This run uses the IHP SG13G2 PDK with a modified .lib file. The gates' delay, capacitance and power values were changed, so the results differ from those of the original IHP SG13G2. The other PDK files (.lef, .gds, wire RC) are unchanged.

**config.mk**
```make
export PLATFORM = ihp-sg13g2
export DESIGN_NAME = serial_add_sequencer
export DESIGN_NICKNAME = d
export VERILOG_FILES = /design/src/rtl/serial_add_sequencer.sv
export SDC_FILE = /design/constraint.sdc
export NUM_CORES = 1
export LEC_CHECK = 0
export BUFFER_PORTS_ARGS = -buffer_cell sg13g2_buf_4
export CORE_UTILIZATION = 57
export DETAILED_ROUTE_END_ITERATION = 16
export GPL_ROUTABILITY_DRIVEN = 1
export GPL_TIMING_DRIVEN = 0
export HOLD_SLACK_MARGIN = 0.06
export LIB_FILES = /design/modified/sg13g2_stdcell_typ_1p20V_25C.lib
export PLACE_DENSITY_LB_ADDON = 0.08
export SETUP_SLACK_MARGIN = 0.5
export SLEW_MARGIN = 20
export SYNTH_ARGS = -nofsm -noshare
export SYNTH_HDL_FRONTEND = slang
export SYNTH_SLANG_ARGS = --single-unit
```
**constraint.sdc**
```tcl
create_clock -name CLK -period 4.5 [get_ports CLK]
set_clock_uncertainty 0.15 [all_clocks]
set_input_delay 0.45 -clock CLK [delete_from_list [all_inputs] [get_ports CLK]]
set_output_delay 0.45 -clock CLK [all_outputs]
set_load 0.01 [all_outputs]
```
**src/rtl/serial_add_sequencer.sv**
```systemverilog
// serial_add_sequencer: bit-serial adder/subtractor built around one full-adder
// cell (two half adders plus an OR for the carry). It processes one bit per
// clock, LSB first, and uses a START/BUSY/DONE handshake. The result holds
// until the next accepted START.
module serial_add_sequencer #(
    parameter int DATA_WIDTH = 32,
    parameter int CNT_WIDTH  = 6
) (
    input  logic                  CLK,
    input  logic                  RST,
    input  logic                  START,
    input  logic                  SnA,
    input  logic [DATA_WIDTH-1:0] A,
    input  logic [DATA_WIDTH-1:0] B,
    output logic [DATA_WIDTH-1:0] Y,
    output logic                  CO,
    output logic                  V,
    output logic                  BUSY,
    output logic                  DONE
);

    typedef enum logic [1:0] {
        S_IDLE = 2'd0,
        S_RUN  = 2'd1,
        S_FIN  = 2'd2
    } state_t;

    // Counter values at which the carry into the MSB is captured, and at which
    // the last bit is processed.
    localparam logic [CNT_WIDTH-1:0] CNT_PRE_MSB = CNT_WIDTH'(DATA_WIDTH - 2);
    localparam logic [CNT_WIDTH-1:0] CNT_LAST    = CNT_WIDTH'(DATA_WIDTH - 1);

    state_t                  state;
    state_t                  state_next;
    logic [DATA_WIDTH-1:0]   op_a;
    logic [DATA_WIDTH-1:0]   op_b;
    logic [DATA_WIDTH-1:0]   result;
    logic [CNT_WIDTH-1:0]    cnt;
    logic                    carry;
    logic                    carry_into_msb;

    // Full-adder cell: two half adders in series, with their carries ORed.
    logic ha1_sum;
    logic ha1_carry;
    logic ha2_carry;
    logic fa_sum;
    logic fa_carry;

    assign ha1_sum   = op_a[0] ^ op_b[0];
    assign ha1_carry = op_a[0] & op_b[0];
    assign fa_sum    = ha1_sum ^ carry;
    assign ha2_carry = ha1_sum & carry;
    assign fa_carry  = ha1_carry | ha2_carry;

    // State register.
    // NOTE: sequential state uses non-blocking assignments, so every flop samples pre-edge values.
    always_ff @(posedge CLK or posedge RST) begin
        if (RST) begin
            state <= S_IDLE;
        end else begin
            state <= state_next;
        end
    end

    // Next-state logic: a START request is accepted only in IDLE. RUN lasts
    // DATA_WIDTH cycles, and FIN lasts a single cycle.
    // NOTE: assigning a default first means no path can leave state_next unassigned, so no latch is inferred.
    always_comb begin
        state_next = state;
        unique case (state)
            S_IDLE:  if (START) state_next = S_RUN;
            S_RUN:   if (cnt == CNT_LAST) state_next = S_FIN;
            S_FIN:   state_next = S_IDLE;
            default: state_next = S_IDLE;
        endcase
    end

    // Handshake outputs are decoded from the state register alone, so no
    // input reaches them combinationally.
    always_comb begin
        BUSY = 1'b0;
        DONE = 1'b0;
        unique case (state)
            S_RUN:   BUSY = 1'b1;
            S_FIN:   begin BUSY = 1'b1; DONE = 1'b1; end
            default: ;
        endcase
    end

    // Datapath: load the operands on START, then shift one bit per cycle.
    // Y, CO and V are written only on the final RUN edge.
    always_ff @(posedge CLK or posedge RST) begin
        if (RST) begin
            op_a           <= '0;
            op_b           <= '0;
            result         <= '0;
            cnt            <= '0;
            carry          <= 1'b0;
            carry_into_msb <= 1'b0;
            Y              <= '0;
            CO             <= 1'b0;
            V              <= 1'b0;
        end else begin
            unique case (state)
                S_IDLE: begin
                    if (START) begin
                        // Subtraction is A + ~B + 1.
                        op_a   <= A;
                        op_b   <= SnA ? ~B : B;
                        carry  <= SnA;
                        cnt    <= '0;
                        result <= '0;
                    end
                end
                S_RUN: begin
                    op_a   <= op_a >> 1;
                    op_b   <= op_b >> 1;
                    carry  <= fa_carry;
                    cnt    <= cnt + CNT_WIDTH'(1);
                    result <= {fa_sum, result[DATA_WIDTH-1:1]};
                    if (cnt == CNT_PRE_MSB) begin
                        carry_into_msb <= fa_carry;
                    end
                    if (cnt == CNT_LAST) begin
                        Y  <= {fa_sum, result[DATA_WIDTH-1:1]};
                        CO <= fa_carry;
                        V  <= fa_carry ^ carry_into_msb;
                    end
                end
                default: ;
            endcase
        end
    end

endmodule
```
**ihp-sg13g2_excerpts/config.mk**
```make
# Excerpt of ihp-sg13g2/config.mk
# A value set with ?= is a default, which the design's own settings replace.
export DONT_USE_CELLS += \
sg13g2_lgcp_1 \
sg13g2_sighold \
sg13g2_slgcp_1 \
sg13g2_dfrbp_2
export CORE_MARGIN ?= 17.5
export PLACE_DENSITY ?= 0.65
export MIN_ROUTING_LAYER    ?= Metal2
export MAX_ROUTING_LAYER    ?= Metal5
```
**ihp-sg13g2_excerpts/tech.lef**
```lef
# Excerpt of ihp-sg13g2/lef/sg13g2_tech.lef
LAYER Metal2
  TYPE ROUTING ;
  DIRECTION VERTICAL ;
  PITCH 0.48 ;
  WIDTH 0.20 ;
END Metal2
LAYER Metal3
  TYPE ROUTING ;
  DIRECTION HORIZONTAL ;
  PITCH 0.42 ;
  WIDTH 0.20 ;
END Metal3
LAYER Metal4
  TYPE ROUTING ;
  DIRECTION VERTICAL ;
  PITCH 0.48 ;
  WIDTH 0.20 ;
END Metal4
LAYER Metal5
  TYPE ROUTING ;
  DIRECTION HORIZONTAL ;
  PITCH 0.42 ;
  WIDTH 0.20 ;
END Metal5
# Excerpt of ihp-sg13g2/lef/sg13g2_stdcell.lef
SITE CoreSite
  CLASS CORE ;
  SIZE 0.48 BY 3.78 ;
END CoreSite
```
**ihp-sg13g2_excerpts/setRC.tcl**
```tcl
# Excerpt of ihp-sg13g2/setRC.tcl
# kohm/um and pF/um, for estimates until the routed wires are extracted.
set_layer_rc -layer Metal2 -resistance 2.53519E-03 -capacitance 1.69121E-04
set_layer_rc -layer Metal3 -resistance 1.54329E-03 -capacitance 1.82832E-04
set_layer_rc -layer Metal4 -resistance 6.31424E-04 -capacitance 1.66454E-04
set_layer_rc -layer Metal5 -resistance 6.84051E-04 -capacitance 8.57431E-05
set_wire_rc -signal -resistance 2.07259E-03 -capacitance 1.73072E-04
set_wire_rc -clock -resistance 2.48603E-03 -capacitance 1.44812E-04
```
**ihp-sg13g2_excerpts/modified/cells.lib**
```liberty
/* Modified .lib (not the original IHP SG13G2 values) */
/* Excerpt of the modified library that the flow read. Cells: for some kinds of gate, the type with
   the most instances after synthesis of the first run. Some cells of the worst setup path after
   synthesis of the first run are included. Some of that path's arcs have their delay table, with
   only the index points near the path's slews and loads. Where several tables fit an arc's edges,
   the slowest sets its delay; tables that set no delay on this path are left out. Further tables
   are examples, with their first few index points only. Other cells, attributes and tables are
   omitted. */
/* /design/modified/sg13g2_stdcell_typ_1p20V_25C.lib (modified) */
library (sg13g2_stdcell_typ_1p20V_25C) {
  delay_model : table_lookup;
  capacitive_load_unit (1,pf);
  leakage_power_unit : "1pW";
  time_unit : "1ns";
  voltage_unit : "1V";
  input_threshold_pct_fall : 50;
  input_threshold_pct_rise : 50;
  nom_voltage : 1.2;
  output_threshold_pct_fall : 50;
  output_threshold_pct_rise : 50;
  slew_lower_threshold_pct_fall : 20;
  slew_lower_threshold_pct_rise : 20;
  slew_upper_threshold_pct_fall : 80;
  slew_upper_threshold_pct_rise : 80;
  power_lut_template (POWER_7x7ds1) {
    variable_1 : input_transition_time;
    variable_2 : total_output_net_capacitance;
  }
  lu_table_template (TIMING_DELAY_7x7ds1) {
    variable_1 : input_net_transition;
    variable_2 : total_output_net_capacitance;
  }
  power_lut_template (passive_POWER_7x1ds1) {
    variable_1 : input_transition_time;
  }
  cell (sg13g2_a21oi_1) {
    area : 9.072;
    pin (Y) {
      direction : "output";
      function : "!((A1*A2)+B1)";
      timing () {
        related_pin : "B1";
        timing_sense : negative_unate;
        timing_type : combinational;
        when : "(A1 * !A2)";
        cell_fall (TIMING_DELAY_7x7ds1) {
          index_1 ("0.0966, 0.174");
          index_2 ("0.001, 0.0234");
          values ( \
            "0.0731205, 0.200068", \
            "0.0923664, 0.257332" \
          );
        }
      }
    }
    pin (A1) {
      direction : "input";
      capacitance : 0.00310434;
      rise_capacitance : 0.0030755;
      fall_capacitance : 0.00313318;
    }
    pin (A2) {
      direction : "input";
      capacitance : 0.00314097;
      rise_capacitance : 0.00318869;
      fall_capacitance : 0.00309325;
    }
    pin (B1) {
      direction : "input";
      capacitance : 0.00296464;
      rise_capacitance : 0.00303726;
      fall_capacitance : 0.00289202;
    }
  }
  cell (sg13g2_a22oi_1) {
    area : 10.8486;
    cell_leakage_power : 144.42;
    pin (Y) {
      direction : "output";
      function : "!((A1*A2)+(B1*B2))";
      timing () {
        related_pin : "B1";
        timing_sense : negative_unate;
        timing_type : combinational;
        when : "(A1 * !A2)";
        cell_fall (TIMING_DELAY_7x7ds1) {
          index_1 ("0.0186, 0.0966");
          index_2 ("0.001, 0.0234");
          values ( \
            "0.0652206, 0.219988", \
            "0.108023, 0.281826" \
          );
        }
      }
      internal_power () {
        related_pin : "B2";
        rise_power (POWER_7x7ds1) {
          index_1 ("0.0186, 0.0966");
          index_2 ("0.001, 0.0234");
          values ( \
            "0.00383108, 0.00419284", \
            "0.00343903, 0.00385808" \
          );
        }
      }
    }
    pin (A1) {
      direction : "input";
      capacitance : 0.00319672;
      rise_capacitance : 0.00317299;
      fall_capacitance : 0.00322045;
    }
    pin (A2) {
      direction : "input";
      capacitance : 0.00318856;
      rise_capacitance : 0.00324147;
      fall_capacitance : 0.00313566;
    }
    pin (B1) {
      direction : "input";
      capacitance : 0.00312901;
      rise_capacitance : 0.0032703;
      fall_capacitance : 0.00298772;
    }
    pin (B2) {
      direction : "input";
      capacitance : 0.00310585;
      rise_capacitance : 0.00317115;
      fall_capacitance : 0.00304056;
    }
  }
  cell (sg13g2_and2_1) {
    area : 9.072;
    cell_leakage_power : 173.389;
    pin (X) {
      direction : "output";
      function : "(A*B)";
      timing () {
        related_pin : "A";
        timing_sense : positive_unate;
        timing_type : combinational;
        cell_rise (TIMING_DELAY_7x7ds1) {
          index_1 ("0.0186, 0.0966, 0.174");
          index_2 ("0.001, 0.0234, 0.039");
          values ( \
            "0.0735902, 0.149941, 0.198451", \
            "0.109321, 0.186752, 0.235178", \
            "0.132768, 0.211116, 0.259793" \
          );
        }
      }
    }
    pin (A) {
      direction : "input";
      capacitance : 0.00241543;
      rise_capacitance : 0.00241715;
      fall_capacitance : 0.0024137;
    }
    pin (B) {
      direction : "input";
      capacitance : 0.00240931;
      rise_capacitance : 0.00246002;
      fall_capacitance : 0.0023586;
    }
  }
  cell (sg13g2_buf_1) {
    area : 7.2576;
    cell_leakage_power : 200.777;
    pin (X) {
      direction : "output";
      function : "A";
    }
    pin (A) {
      direction : "input";
      capacitance : 0.00153911;
      rise_capacitance : 0.00155906;
      fall_capacitance : 0.00151915;
    }
  }
  cell (sg13g2_buf_2) {
    area : 9.072;
    pin (X) {
      direction : "output";
      function : "A";
      timing () {
        related_pin : "A";
        timing_sense : positive_unate;
        timing_type : combinational;
        cell_rise (TIMING_DELAY_7x7ds1) {
          index_1 ("0.0186, 0.0966, 0.174");
          index_2 ("0.001, 0.0468, 0.078");
          values ( \
            "0.0728888, 0.164063, 0.220957", \
            "0.121561, 0.21414, 0.270972", \
            "0.153053, 0.247558, 0.304477" \
          );
        }
      }
    }
    pin (A) {
      direction : "input";
      capacitance : 0.0017811;
      rise_capacitance : 0.00181084;
      fall_capacitance : 0.00175135;
    }
  }
  cell (sg13g2_buf_4) {
    area : 14.5152;
    pin (X) {
      direction : "output";
      function : "A";
      timing () {
        related_pin : "A";
        timing_sense : positive_unate;
        timing_type : combinational;
        cell_rise (TIMING_DELAY_7x7ds1) {
          index_1 ("0.0186, 0.0966");
          index_2 ("0.001, 0.0936");
          values ( \
            "0.0921215, 0.190414", \
            "0.146331, 0.24616" \
          );
        }
      }
    }
    pin (A) {
      direction : "input";
      capacitance : 0.00251746;
      rise_capacitance : 0.00262426;
      fall_capacitance : 0.00241067;
    }
  }
  cell (sg13g2_dfrbpq_1) {
    area : 48.9888;
    cell_leakage_power : 490.095;
    pin (Q) {
      direction : "output";
      function : "IQ";
      timing () {
        related_pin : "CLK";
        timing_sense : non_unate;
        timing_type : rising_edge;
        cell_rise (TIMING_DELAY_7x7ds1) {
          index_1 ("0.0186, 0.0966, 0.174");
          index_2 ("0.001, 0.0234, 0.039");
          values ( \
            "0.182885, 0.259221, 0.3099", \
            "0.226843, 0.303851, 0.354667", \
            "0.256876, 0.333742, 0.384545" \
          );
        }
      }
    }
    pin (CLK) {
      direction : "input";
      capacitance : 0.00268659;
      rise_capacitance : 0.00288027;
      fall_capacitance : 0.00246063;
      internal_power () {
        rise_power (passive_POWER_7x1ds1) {
          index_1 ("0.0186, 0.0966");
          values ( \
            "0.0114887, 0.0110869" \
          );
        }
      }
    }
    pin (D) {
      direction : "input";
      capacitance : 0.00137703;
      rise_capacitance : 0.00136724;
      fall_capacitance : 0.00138683;
    }
    pin (RESET_B) {
      direction : "input";
      capacitance : 0.00493406;
      rise_capacitance : 0.00494369;
      fall_capacitance : 0.00492603;
    }
    ff (IQ,IQN) {
      clear : "RESET_B'";
      clocked_on : "CLK";
      next_state : "D";
    }
  }
  cell (sg13g2_inv_1) {
    area : 5.4432;
    cell_leakage_power : 69.9336;
    pin (Y) {
      direction : "output";
      function : "!(A)";
      timing () {
        related_pin : "A";
        timing_sense : negative_unate;
        timing_type : combinational;
        cell_rise (TIMING_DELAY_7x7ds1) {
          index_1 ("0.0186, 0.0966");
          index_2 ("0.001, 0.0234");
          values ( \
            "0.0224155, 0.0925376", \
            "0.0434184, 0.138843" \
          );
        }
      }
    }
    pin (A) {
      direction : "input";
      capacitance : 0.00249468;
      rise_capacitance : 0.0025397;
      fall_capacitance : 0.00244967;
    }
  }
  cell (sg13g2_mux2_1) {
    area : 18.144;
    cell_leakage_power : 275.9;
    pin (X) {
      direction : "output";
      function : "(!S*A0)+(S*A1)";
      timing () {
        related_pin : "A0";
        timing_sense : positive_unate;
        timing_type : combinational;
        cell_rise (TIMING_DELAY_7x7ds1) {
          index_1 ("0.0186, 0.0966");
          index_2 ("0.001, 0.0234");
          values ( \
            "0.0793178, 0.150218", \
            "0.114972, 0.186207" \
          );
        }
      }
      internal_power () {
        related_pin : "S";
        rise_power (POWER_7x7ds1) {
          index_1 ("0.0186, 0.0966, 0.174");
          index_2 ("0.001, 0.0234, 0.039");
          values ( \
            "0.00789679, 0.00822791, 0.00825184", \
            "0.00781732, 0.00813166, 0.00818246", \
            "0.00779018, 0.00804292, 0.00809651" \
          );
        }
      }
    }
    pin (A0) {
      direction : "input";
      capacitance : 0.00191858;
      rise_capacitance : 0.00194788;
      fall_capacitance : 0.00188928;
    }
    pin (A1) {
      direction : "input";
      capacitance : 0.00199038;
      rise_capacitance : 0.00201956;
      fall_capacitance : 0.0019612;
    }
    pin (S) {
      direction : "input";
      capacitance : 0.00348471;
      rise_capacitance : 0.00351665;
      fall_capacitance : 0.00345278;
    }
  }
  cell (sg13g2_nand2_1) {
    area : 7.2576;
    cell_leakage_power : 115.369;
    pin (Y) {
      direction : "output";
      function : "!(A*B)";
      timing () {
        related_pin : "A";
        timing_sense : negative_unate;
        timing_type : combinational;
        cell_rise (TIMING_DELAY_7x7ds1) {
          index_1 ("0.0186, 0.0966, 0.174");
          index_2 ("0.001, 0.0234");
          values ( \
            "0.0386206, 0.147663", \
            "0.0742995, 0.220172", \
            "0.0921048, 0.277624" \
          );
        }
      }
    }
    pin (A) {
      direction : "input";
      capacitance : 0.00285707;
      rise_capacitance : 0.00289836;
      fall_capacitance : 0.00281578;
    }
    pin (B) {
      direction : "input";
      capacitance : 0.00294834;
      rise_capacitance : 0.00306507;
      fall_capacitance : 0.0028316;
    }
  }
  cell (sg13g2_nor2_1) {
    area : 7.2576;
    cell_leakage_power : 88.7281;
    pin (Y) {
      direction : "output";
      function : "!(A+B)";
      timing () {
        related_pin : "B";
        timing_sense : negative_unate;
        timing_type : combinational;
        cell_rise (TIMING_DELAY_7x7ds1) {
          index_1 ("0.0186, 0.0966, 0.174");
          index_2 ("0.001, 0.0234, 0.039");
          values ( \
            "0.0595454, 0.282045, 0.433401", \
            "0.0979747, 0.341356, 0.49288", \
            "0.118733, 0.397234, 0.550921" \
          );
        }
      }
    }
    pin (A) {
      direction : "input";
      capacitance : 0.00279743;
      rise_capacitance : 0.00277121;
      fall_capacitance : 0.00282365;
    }
    pin (B) {
      direction : "input";
      capacitance : 0.00268554;
      rise_capacitance : 0.00275335;
      fall_capacitance : 0.00261771;
    }
  }
  cell (sg13g2_nor2b_1) {
    area : 9.072;
    pin (Y) {
      direction : "output";
      function : "!(A+!B_N)";
      timing () {
        related_pin : "B_N";
        timing_sense : positive_unate;
        timing_type : combinational;
        cell_rise (TIMING_DELAY_7x7ds1) {
          index_1 ("0.0186, 0.0966");
          index_2 ("0.001, 0.0234");
          values ( \
            "0.120776, 0.341374", \
            "0.177121, 0.398135" \
          );
        }
      }
    }
    pin (A) {
      direction : "input";
      capacitance : 0.0026896;
      rise_capacitance : 0.00275759;
      fall_capacitance : 0.00262161;
    }
    pin (B_N) {
      direction : "input";
      capacitance : 0.00208466;
      rise_capacitance : 0.00211244;
      fall_capacitance : 0.00205688;
    }
  }
  cell (sg13g2_o21ai_1) {
    area : 9.072;
    cell_leakage_power : 212.755;
    pin (Y) {
      direction : "output";
      function : "!((A1+A2)*B1)";
      timing () {
        related_pin : "A1";
        timing_sense : negative_unate;
        timing_type : combinational;
        cell_rise (TIMING_DELAY_7x7ds1) {
          index_1 ("0.0186, 0.0966");
          index_2 ("0.001, 0.0234, 0.039");
          values ( \
            "0.104273, 0.348858, 0.516335", \
            "0.148743, 0.39941, 0.567328" \
          );
        }
      }
    }
    pin (A1) {
      direction : "input";
      capacitance : 0.0032704;
      rise_capacitance : 0.00336025;
      fall_capacitance : 0.00318055;
    }
    pin (A2) {
      direction : "input";
      capacitance : 0.00324038;
      rise_capacitance : 0.00342171;
      fall_capacitance : 0.00305905;
    }
    pin (B1) {
      direction : "input";
      capacitance : 0.00311334;
      rise_capacitance : 0.00320063;
      fall_capacitance : 0.00302605;
    }
  }
  cell (sg13g2_or2_1) {
    area : 9.072;
    cell_leakage_power : 112.597;
    pin (X) {
      direction : "output";
      function : "(A+B)";
      timing () {
        related_pin : "A";
        timing_sense : positive_unate;
        timing_type : combinational;
        cell_rise (TIMING_DELAY_7x7ds1) {
          index_1 ("0.0186, 0.0966");
          index_2 ("0.001, 0.0234, 0.039");
          values ( \
            "0.081168, 0.176171, 0.238715", \
            "0.134684, 0.23044, 0.29306" \
          );
        }
      }
    }
    pin (A) {
      direction : "input";
      capacitance : 0.00182687;
      rise_capacitance : 0.00181988;
      fall_capacitance : 0.00183386;
    }
    pin (B) {
      direction : "input";
      capacitance : 0.00169987;
      rise_capacitance : 0.00173823;
      fall_capacitance : 0.0016615;
    }
  }
  cell (sg13g2_xnor2_1) {
    area : 14.5152;
    cell_leakage_power : 218.139;
    pin (Y) {
      direction : "output";
      function : "!(A^B)";
      timing () {
        related_pin : "A";
        timing_sense : non_unate;
        timing_type : combinational;
        cell_rise (TIMING_DELAY_7x7ds1) {
          index_1 ("0.0186, 0.0966");
          index_2 ("0.001, 0.0234, 0.039");
          values ( \
            "0.0516763, 0.177094, 0.26253", \
            "0.0778409, 0.207654, 0.293435" \
          );
        }
      }
    }
    pin (A) {
      direction : "input";
      capacitance : 0.00466609;
      rise_capacitance : 0.00469363;
      fall_capacitance : 0.00463854;
    }
    pin (B) {
      direction : "input";
      capacitance : 0.0042233;
      rise_capacitance : 0.00424098;
      fall_capacitance : 0.00420562;
    }
  }
}
```
The following results are with the modified .lib, not the original.
[Use of the excerpt's cells after synthesis of the first run]
Instances and area
  dfrbpq_1: count 139, area of all instances 6809.4 µm²
  a22oi_1: count 97, area of all instances 1052.3 µm²
  inv_1: count 71, area of all instances 386.5 µm²
  o21ai_1: count 40, area of all instances 362.9 µm²
  nor2_1: count 39, area of all instances 283.0 µm²
  mux2_1: count 37, area of all instances 671.3 µm²
  nand2_1: count 37, area of all instances 268.5 µm²
  xnor2_1: count 34, area of all instances 493.5 µm²
  nor2b_1: count 34, area of all instances 308.4 µm²
  a21oi_1: count 33, area of all instances 299.4 µm²
  buf_1: count 18, area of all instances 130.6 µm²
  buf_4: count 17, area of all instances 246.8 µm²
  buf_2: count 15, area of all instances 136.1 µm²
  and2_1: count 1, area of all instances 9.1 µm²
  or2_1: count 1, area of all instances 9.1 µm²
  types not in the excerpt (11): count 22, area of all instances 433.6 µm²
  total: count 635, area of all instances 11900.6 µm²

[Worst setup path after synthesis of the first run, arc by arc]
No wires, ideal clock.
Launch
  kind: input to register
  arrival at the input port: 0.4500 ns
Arcs
  buf_4: timing arc A->X, edges rise->rise, slew at the input 0.0000 ns, fanout 7, output load 0.0160 pF, arc delay 0.0951 ns
  nor2b_1: timing arc B_N->Y, edges rise->rise, slew at the input 0.0425 ns, fanout 1, output load 0.0018 pF, arc delay 0.1460 ns
  buf_2: timing arc A->X, edges rise->rise, slew at the input 0.0700 ns, fanout 4, output load 0.0111 pF, arc delay 0.1254 ns
  buf_4: timing arc A->X, edges rise->rise, slew at the input 0.0476 ns, fanout 10, output load 0.0327 pF, arc delay 0.1461 ns
  a22oi_1: timing arc B1->Y, edges rise->fall, slew at the input 0.0652 ns, fanout 1, output load 0.0026 pF, arc delay 0.1028 ns
  nor2_1: timing arc B->Y, edges fall->rise, slew at the input 0.1020 ns, fanout 1, output load 0.0030 pF, arc delay 0.1218 ns
  a21oi_1: timing arc B1->Y, edges rise->fall, slew at the input 0.1007 ns, fanout 1, output load 0.0014 pF, arc delay 0.0764 ns
End of the path
  arrival time: 1.2636 ns
  required time: 4.1939 ns
  setup slack: 2.9304 ns

The following results are with the modified .lib, not the original.
==> results of run 1 <==
[power groups by stage]
stage                     sequential [mW]  clock [mW]  combinational [mW]
after CTS                            2.63        2.07                1.12
after floorplan                      2.63           0               0.684
after global placement               2.65           0                1.03
after global routing                 2.66        2.14                1.22
final                                2.63        2.07                1.12
after detailed placement             2.65           0                1.11
[cells in the mapped netlist, types with 3 or more instances]
| master | number |
|---|---|
| nand2_1 | 37 |
| mux2_1 | 37 |
| a22oi_1 | 97 |
| inv_1 | 71 |
| buf_8 | 6 |
| nor2_1 | 39 |
| xnor2_1 | 34 |
| buf_16 | 3 |
| buf_4 | 17 |
| o21ai_1 | 40 |
| buf_2 | 15 |
| nor2b_1 | 34 |
| a21oi_1 | 33 |
| buf_1 | 18 |
| dfrbpq_1 | 139 |
[state kept, by name (all words and copies together) (netlist names)]
name and count:
Y 32, result 31, state 2, CO 1, cnt 6, op_a 32
carry_into_msb 1, op_b 32, carry 1, V 1
[per-layer routing]
metal / wire length (um) / global-route usage / vias up
Metal1: - / - / 2730
Metal2: 12800 / 0.256 / 2420
Metal3: 9510 / 0.141 / 111
Metal4: 608 / 0.00365 / 6
Metal5: 33 / 0 / -
[cell type report]
| type | count | area, sq um | share of cell area |
|---|---|---|---|
| plain buffers | 59 | 791 | 0.0509 |
| repair buffers | 169 | 1960 | 0.126 |
| multi-input cells | 366 | 3920 | 0.252 |
| clock buffers | 60 | 1660 | 0.107 |
| flip-flops and latches | 139 | 6810 | 0.439 |
| inverters | 71 | 386 | 0.0249 |
[per-stage QoR]
| step | total power [mW] | hold slack [ps] | instance area [sq um] | util | worst slack (ps) |
|---|---|---|---|---|---|
| 3_3_place_gp | 3.68 | 192 | 13400 | 0.664 | 114 |
| 5_1_grt | 6.02 | 212 | 15500 | 0.771 | 1510 |
| 3_5_place_dp | 3.75 | 194 | 13900 | 0.688 | 2060 |
| 2_1_floorplan | 3.31 | 184 | 11900 | - | 1080 |
| 6_report | 5.81 | 201 | 15500 | 0.771 | 1690 |
| 4_1_cts | 5.82 | 204 | 15500 | 0.771 | 1670 |
[worst max-delay path, cell delays in order, from the launching register on]
cell,delay [ps]
dfrbpq_1,210
buf_2,140
buf_8,120
buf_1,280
buf_2,220
buf_1,270
nor2_1,230
or2_1,210
buf_4,110
[worst max-delay path by stage]
stage,startpoint,end,cells past startpoint
finish,state[0],BUSY,8
global route,state[0],BUSY,8
CTS,state[0],BUSY,8
detailed placement,state[1],Y[12],9
global placement,RST,op_a[17],2
floorplan,RST,CO,1
[cell families after synthesis]
kind of cell,synth area share
multiplexers,0.0564
AND/OR/NAND/NOR,0.0834
buffers and inverters,0.0989
XOR/XNOR,0.0427
flip-flops,0.572
AO/OA/AOI/OAI,0.146
[layout by cell type (no fill, tap or decap), drive strengths merged]
| cell type | Yosys | final |
|---|---|---|
| buf | 59 | 288 |
| dfrbpq | 139 | 139 |
| a22oi | 97 | 97 |
| inv | 71 | 71 |
| o21ai | 40 | 40 |
| nor2 | 39 | 39 |
| nand2 | 37 | 37 |
| mux2 | 37 | 37 |
| xnor2 | 34 | 34 |
| nor2b | 34 | 34 |
| a21oi | 33 | 33 |
| nor3 | 3 | 3 |
| nand2b | 2 | 2 |
| nand4 | 2 | 2 |
| nand3 | 2 | 2 |
| or2 | 1 | 1 |
| xor2 | 1 | 1 |
| a21o | 1 | 1 |
| and2 | 1 | 1 |
| nor4 | 1 | 1 |
| a221oi | 1 | 1 |
==> results.json, run 1 <==
{
  "hold_end": "Y[9]",
  "combPwrFrac": 0.192,
  "core_area_sq_mm": 0.0201,
  "path_clk_slew_ps": 30,
  "final_cell_count_no_fill": 864,
  "cp_max_fo": 8,
  "setup_viol": 0,
  "yosysSeqAreaShare": 0.572,
  "status": "complete, but fails checks",
  "slew_violations": 0,
  "yosys.area.top_type_share": 0.572,
  "antenna_found_initial": 0,
  "cts_buffers": 49,
  "first_iter_violations": 205,
  "nets": 923,
  "rsz0062_at_grt": "false",
  "drcViolationCount": 0,
  "p_switching_mw": 0.999,
  "die_h_um": 180,
  "ant_nets": 0,
  "grt_max_degree": 17,
  "gr-total-overflow": 0,
  "place_inst": 804,
  "p_per_area_mw_per_mm2": 374,
  "fin_tns_setup_ps": 0,
  "ir_drop_mv": 7.30,
  "port_buffers": 101,
  "dp_hpwl_mm": 17.0,
  "taps": 0,
  "die_w_um": 180,
  "worstReg2RegEnd": "Y[13]",
  "diodes": 0,
  "hold_start": "Y[9]",
  "htreeDepth": 5,
  "ys_ff_latch": 139,
  "cts_resized": 0,
  "fp-row-count": 37,
  "cts_tree": "done",
  "vias": 5267,
  "worstMarginPinSlew_ps": 351,
  "drv_fanout": 1,
  "drt_pre_antenna_iters": 4,
  "cts.path.max_buffers": 3,
  "synth.net_count": 703,
  "ys.flop_type": "dfrbpq_1",
  "hold_path.class": "reg -> reg",
  "fmax_mhz": 355,
  "cp.required_ps": 3900,
  "path_class": "reg -> out",
  "finalHoldViolations": 0,
  "routed_wl_mm": 22.9,
  "yosys_warnings": 1,
  "maxCapViolCount": 0,
  "worst-r2r-setup-slack_ps": 2020,
  "post_synth_instance_area_sq_mm": 0.0119,
  "power.internal_mw": 4.81,
  "clockRootBuffer": "buf_8",
  "crit_path_start_kind": "flip-flop",
  "clock_latency_ps": 430,
  "p_seq_frac": 0.452,
  "arrival_ps": 2210,
  "syn-instance-count": 635,
  "synth.area.top_cells": "dfrbpq_1 (57%), a22oi_1 (8.8%), mux2_1 (5.6%)",
  "timing.final.crit_period_ps": 2810,
  "drive_gt1_frac": 0.237,
  "hold-path-cell-count": 1,
  "postCtsSetupRepairBufs": 0,
  "clock-sinks": 139,
  "avgSynthCellArea_sq_um": 18.7,
  "p_clk_frac": 0.356,
  "synth_top_area_cell": "dfrbpq_1",
  "p_leak_nw": 533,
  "synth_cell_types": 26,
  "crit_path_end_kind": "primary output",
  "finalCritPeriodShare": 0.625,
  "areaGrowthSynthToFinish_pct": 30.4,
  "ctsHoldBuffers": 0,
  "grt_pass1_vias": 5468,
  "initial_core_util": 0.591,
  "viasPerCell": 6.10,
  "grt_use_total": 0.0970,
  "wl_per_cell_um": 26.6,
  "violations": "fanout limit",
  "regToRegStartpoint": "state[1]",
  "fillerInstances": 801,
  "p_sw_frac": 0.172,
  "place_congestion": 0.517,
  "die_area_sq_mm": 0.0322,
  "relSlewSlack": 0.860,
  "io_pins": 104,
  "grt_pass1_wl_mm": 36.2,
  "r2r_cells": 9
}
No activity file was read; power rests on OpenSTA's default activity.
==> inputs of run 2 (changes only) <==
- clock period: 4.5 -> 2.9 ns (I/O delays scaled with it)
The following results are with the modified .lib, not the original.
==> results.json, run 2 (synthesis gave the netlist of run 1 again) <==
{
  "grt_use_total": 0.0985,
  "fillerInstances": 766,
  "hold_path.class": "in -> reg",
  "routed_wl_mm": 23.2,
  "worstReg2RegEnd": "Y[6]",
  "die_area_sq_mm": 0.0322,
  "antenna_found_initial": 0,
  "wl_metal3_mm": 9.74,
  "viasPerCell": 6.03,
  "regToRegStartpoint": "state[1]",
  "hold_end": "op_b[31]",
  "nets": 927,
  "crit_top_cell": "buf_2",
  "grt_max_degree": 17,
  "violations": "fanout limit",
  "drt_pre_antenna_iters": 4,
  "io_pins": 104,
  "grt_pass1_vias": 5469,
  "setup_viol": 0,
  "placed_cell_area_sq_mm": 0.0139,
  "p_leak_nw": 536,
  "port_buffers": 101,
  "rsz0062_at_grt": "true",
  "r2r_cells": 9,
  "ant_nets": 0,
  "critical_path.max_stage_delay_ps": 190,
  "ir_drop_mv": 6.86,
  "htreeDepth": 5,
  "maxCapViolCount": 0,
  "arrival_ps": 1860,
  "drt-metal2-wl_mm": 12.7,
  "vias": 5237,
  "die_h_um": 180,
  "core_area_sq_mm": 0.0201,
  "crit_path_end_kind": "primary output",
  "utilization": 0.774,
  "clockRootBuffer": "buf_8",
  "finalHoldWorstSlack_ps": 151,
  "clock_latency_ps": 430,
  "wl_per_cell_um": 26.8,
  "fin_tns_setup_ps": 0,
  "relSlewSlack": 0.869,
  "status": "complete, but fails checks",
  "fp-row-count": 37,
  "initial_core_util": 0.591,
  "crit_buf_inv": 6,
  "worst_slack_ps": 603,
  "final_cell_mix": "dfrbpq_1 (139), buf_4 (129), a22oi_1 (97), buf_1 (85), inv_1 (70)",
  "metal4_length_um": 791,
  "crit_chain": "buf_2, buf_8, buf_2, buf_2, buf_2, nor2_2, or2_1, buf_4",
  "worst-r2r-setup-slack_ps": 620,
  "die_w_um": 180,
  "hold_start": "B[31]",
  "path_clk_slew_ps": 30,
  "gr-total-overflow": 0,
  "ff_latch_area_sq_mm": 0.00681,
  "final_cell_area_sq_mm": 0.0156,
  "cp.required_ps": 2460,
  "worstMarginPinSlew_ps": 329,
  "path_class": "reg -> out",
  "finalCritPeriodShare": 0.792,
  "drv_fanout": 1,
  "dp_hpwl_mm": 16.7,
  "cts_buffers": 49,
  "cts.path.max_buffers": 3,
  "p_per_area_mw_per_mm2": 580,
  "timing.final.crit_period_ps": 2300,
  "diodes": 0,
  "place_congestion": 0.524,
  "fmax_mhz": 435,
  "post-place-ws_ps": 447,
  "final_common_cell": "dfrbpq_1",
  "drive_gt1_frac": 0.243,
  "drcViolationCount": 0,
  "crit_path_start_kind": "flip-flop",
  "crit_slowest_cell": "dfrbpq_1",
  "cts_tree": "done",
  "hold-path-cell-count": 4,
  "grt_pass1_wl_mm": 36.2,
  "taps": 0,
  "first_iter_violations": 236,
  "cp_top_family": "buffers and inverters",
  "clock-sinks": 139,
  "cp_max_fo": 8,
  "top_regs": "Y (32), op_a (32), op_b (32)",
  "finalHoldViolations": 0,
  "multi_input_area_sq_mm": 0.00392,
  "areaGrowthSynthToFinish_pct": 30.9,
  "slew_violations": 0
}
run 2: cell types whose count changed in the layout (fill, tap and decap cells not counted), sizes merged:
cell         change
buf              +3
dlygate4sd3      +1
run 2: worst max-delay path by stage:
stage | start | endpoint | slack, ps | depth (start not counted)
2_1_floorplan | RST | CO | 900 | 1
3_3_place_gp | RST | op_a[16] | 350 | 2
3_5_place_dp | state[1] | Y[11] | 450 | 9
4_1_cts | state[0] | BUSY | 450 | 8
5_1_grt | state[0] | BUSY | 440 | 8
6_report | state[0] | BUSY | 600 | 8
run 2: metal layers:
metal / part of all wire / track usage
Metal5: 0 / 0
Metal4: 0.034 / 0.00309
Metal3: 0.42 / 0.146
Metal2: 0.55 / 0.258
run 2: what timing repair did:
action	CTS	global route
gates cloned	0	0
hold buffers	1	0
resized for setup	3	2
setup buffers	0	3
endpoints found under the hold margin	1	0
endpoints found under the setup margin	25	25
run 2: worst reg2reg max path, stage by stage, from the launching register on:
cell      delay (ps)
dfrbpq_1         200
buf_4             90
buf_1            180
nand2b_2         290
nor3_2           230
buf_8            160
buf_2            210
buf_16           160
buf_1            250
mux2_1           220
run 2: cell type report:
class	count	area share
Sequential cell	139	0.437
Multi-Input combinational cell	366	0.252
Clock buffer	60	0.107
Timing Repair Buffer	173	0.129
Inverter	71	0.0249
Buffer	59	0.0508
run 2: metrics by stage:
stage          instances  power (mW)
2_1_floorplan        635        5.13
3_3_place_gp         736        5.69
3_5_place_dp         804        5.81
4_1_cts              865        9.06
5_1_grt              868        9.37
6_report             868        9.03
run 2: report_power, final:
part,switching (mW),internal [mW]
Sequential,0.248,3.83
Clock,0.619,2.59
Combinational,0.698,1.04
Total,1.56,7.47
==> inputs of run 3 (changes only) <==
- ABC_AREA: not set -> 1
- clock period: 2.9 -> 2.3 ns (I/O delays scaled with it)
The following results are with the modified .lib, not the original.
==> results.json, run 3 <==
{
  "ir_drop_mv": 7.50,
  "p_seq_frac": 0.417,
  "areaGrowthSynthToFinish_pct": 40.4,
  "path_clk_slew_ps": 30,
  "gr-total-overflow": 0,
  "relSlewSlack": 0.874,
  "yosys_warnings": 1,
  "cp_max_fo": 5,
  "htreeDepth": 5,
  "maxCapViolCount": 0,
  "clock_latency_ps": 430,
  "worstReg2RegEnd": "op_b[25]",
  "place_congestion": 0.513,
  "p_sw_frac": 0.178,
  "first_iter_violations": 212,
  "fmax_mhz": 558,
  "post_synth_instance_area_sq_mm": 0.0120,
  "setup_viol": 0,
  "die_area_sq_mm": 0.0325,
  "arrival_ps": 1410,
  "grt_use_metal4": 0.000686,
  "nets": 958,
  "synth.area.top_cells": "dfrbpq_1 (57%), mux2_1 (9.8%), nand2_1 (8.3%)",
  "yosysMostFrequentCell": "dfrbpq_1",
  "antenna_found_initial": 0,
  "worst-r2r-setup-slack_ps": 570,
  "utilization": 0.813,
  "multi_input_area_sq_mm": 0.00427,
  "placed_cell_area_sq_mm": 0.0139,
  "clockRootBuffer": "buf_8",
  "die_h_um": 180,
  "combPwrFrac": 0.256,
  "p_clk_frac": 0.326,
  "synth_cell_types": 26,
  "status": "complete, but fails checks",
  "power.internal_mw": 10.1,
  "cp-endpoint": "BUSY",
  "synth_xor_area_frac": 0.0435,
  "cp.depth": 8,
  "drv_fanout": 1,
  "post-place-ws_ps": -72.1,
  "wl_per_cell_um": 25.7,
  "synth-simple-area-share": 0.160,
  "final_cell_mix": "dfrbpq_1 (139), nand2_1 (134), buf_4 (127), mux2_1 (65), o21ai_1 (64)",
  "syn-instance-count": 606,
  "use_metal3": 0.145,
  "dp_hpwl_mm": 16.2,
  "clock-sinks": 139,
  "cts_tree": "done",
  "synth.area.mux_share": 0.0981,
  "r2r_cells": 11,
  "yosysSeqAreaShare": 0.567,
  "cts.path.max_buffers": 3,
  "path_class": "reg -> out",
  "p_switching_mw": 2.19,
  "synth_common_cells": "dfrbpq_1 (139), nand2_1 (138), mux2_1 (65)",
  "slew_violations": 0,
  "fp-row-count": 38,
  "synth_top_area_cell": "dfrbpq_1",
  "worst_slack_ps": 509,
  "drt_pre_antenna_iters": 4,
  "taps": 0,
  "drive_gt1_frac": 0.299,
  "port_buffers": 102,
  "busiest_layer": "Metal2",
  "violations": "fanout limit",
  "grt_pass1_vias": 5539,
  "drcViolationCount": 0,
  "cp_top_family": "buffers and inverters",
  "final_common_cell": "dfrbpq_1",
  "grt_max_degree": 17,
  "vias": 5156,
  "regToRegStartpoint": "state[1]",
  "ant_nets": 0,
  "crit_path_end_kind": "primary output",
  "cts_buffers": 49,
  "crit_slowest_cell": "dfrbpq_1",
  "core_area_sq_mm": 0.0208,
  "finalCritPeriodShare": 0.779,
  "top_regs": "Y (32), op_a (32), op_b (32)",
  "use_metal2": 0.259,
  "avgSynthCellArea_sq_um": 19.8,
  "grt_pass1_wl_mm": 37.4,
  "initial_core_util": 0.579,
  "startpoint": "state[1]",
  "routed_wl_mm": 23.1,
  "io_pins": 104,
  "timing.final.crit_period_ps": 1790,
  "synth.net_count": 674,
  "synth_compound_area_frac": 0.0527,
  "p_leak_nw": 564,
  "rsz0062_at_grt": "true",
  "ys_ff_latch": 139,
  "hold_path.class": "in -> reg",
  "crit_path_start_kind": "flip-flop",
  "critical_path.max_stage_delay_ps": 240,
  "finalHoldViolations": 0,
  "crit_top_cell": "buf_16",
  "crit_chain": "inv_4, nand2_2, buf_8, buf_16, buf_16, buf_16, nand2b_1, buf_4",
  "grt_use_total": 0.0978,
  "diodes": 0,
  "cp.required_ps": 1920,
  "die_w_um": 180,
  "ys.flop_type": "dfrbpq_1",
  "yosys.area.top_type_share": 0.567,
  "final_cell_area_sq_mm": 0.0169,
  "fillerInstances": 716,
  "synth_comb_area_leader": "simple AND/OR/NAND/NOR gates",
  "worstMarginPinSlew_ps": 317,
  "ff_latch_area_sq_mm": 0.00681,
  "viasPerCell": 5.74,
  "p_per_area_mw_per_mm2": 729,
  "crit_buf_inv": 6
}
## run 3: cell count changes after synthesis, sizes merged, moves of 6 or more
| cell | delta |
|---|---|
| a21oi | -30 |
| a22oi | -97 |
| and2 | +6 |
| buf | -20 |
| inv | -44 |
| mux2 | +28 |
| nand2 | +134 |
| nand3 | +32 |
| nor2 | -29 |
| nor2b | -33 |
| o21ai | +24 |
## run 3: worst min-delay path by stage
stage,start,endpoint,slack (ps),cells past startpoint
detailed placement,result[23],Y[22],190,1
global placement,result[29],Y[28],190,1
floorplan,result[2],Y[1],180,1
global route,B[30],op_b[30],80,4
finish,B[30],op_b[30],90,4
CTS,B[12],op_b[12],60,4
## run 3: metrics by stage
stage / power, mW / cells / TNS [ps] / hold slack (ps)
final: 12.3 / 899 / 0 / 87.7
after floorplan: 6.91 / 606 / 0 / 181
after CTS: 12.2 / 889 / 0 / 63.4
after global placement: 7.72 / 708 / 0 / 187
after global routing: 12.8 / 899 / 0 / 77.6
after detailed placement: 7.96 / 763 / -439 / 188
## run 3: area by class of cell
class | instances | share of cell area
Buffer | 39 | 0.0485
Sequential cell | 139 | 0.403
Multi-Input combinational cell | 401 | 0.253
Clock buffer | 60 | 0.0986
Inverter | 27 | 0.0104
Timing Repair Buffer | 233 | 0.186
## run 3: metal layers
layer,part of all wire,wire length [um],vias to the layer above
Metal5,0.0017,39,-
Metal4,0.022,510,7
Metal3,0.41,9400,109
Metal2,0.57,13200,2358
Metal1,-,-,2682
## run 3: cell families (layout without fill, tap and decap cells)
logic type	count (synthesis)	count (layout)
buf+inv	66	359
xor+xnor	36	36
mux	65	65
compound gates	69	69
flops	139	139
simple gates	231	231
## run 3: worst reg2reg max path, stage delays in order (launching register included)
cell and delay (ps):
dfrbpq_1 260, inv_4 60, nand2_2 70, buf_8 100
buf_16 90, inv_8 30, buf_16 90, buf_8 120
buf_8 110, buf_2 150, o21ai_1 220, mux2_1 140
## run 3: power by group through the flow
stage / clock [mW] / sequential [mW] / combinational [mW]
floorplan: 0 / 5.12 / 1.79
global placement: 0 / 5.15 / 2.58
detailed placement: 0 / 5.17 / 2.79
CTS: 4.04 / 5.14 / 3.02
global route: 4.18 / 5.22 / 3.42
finish: 4.02 / 5.14 / 3.15
## run 3: what timing repair did
item                                   CTS  global route
hold buffers                            62             0
setup endpoints to repair              106            82
pin swaps                                2             1
resized for setup                       21            18
endpoints found under the hold margin   62             0
setup buffers                            4             9
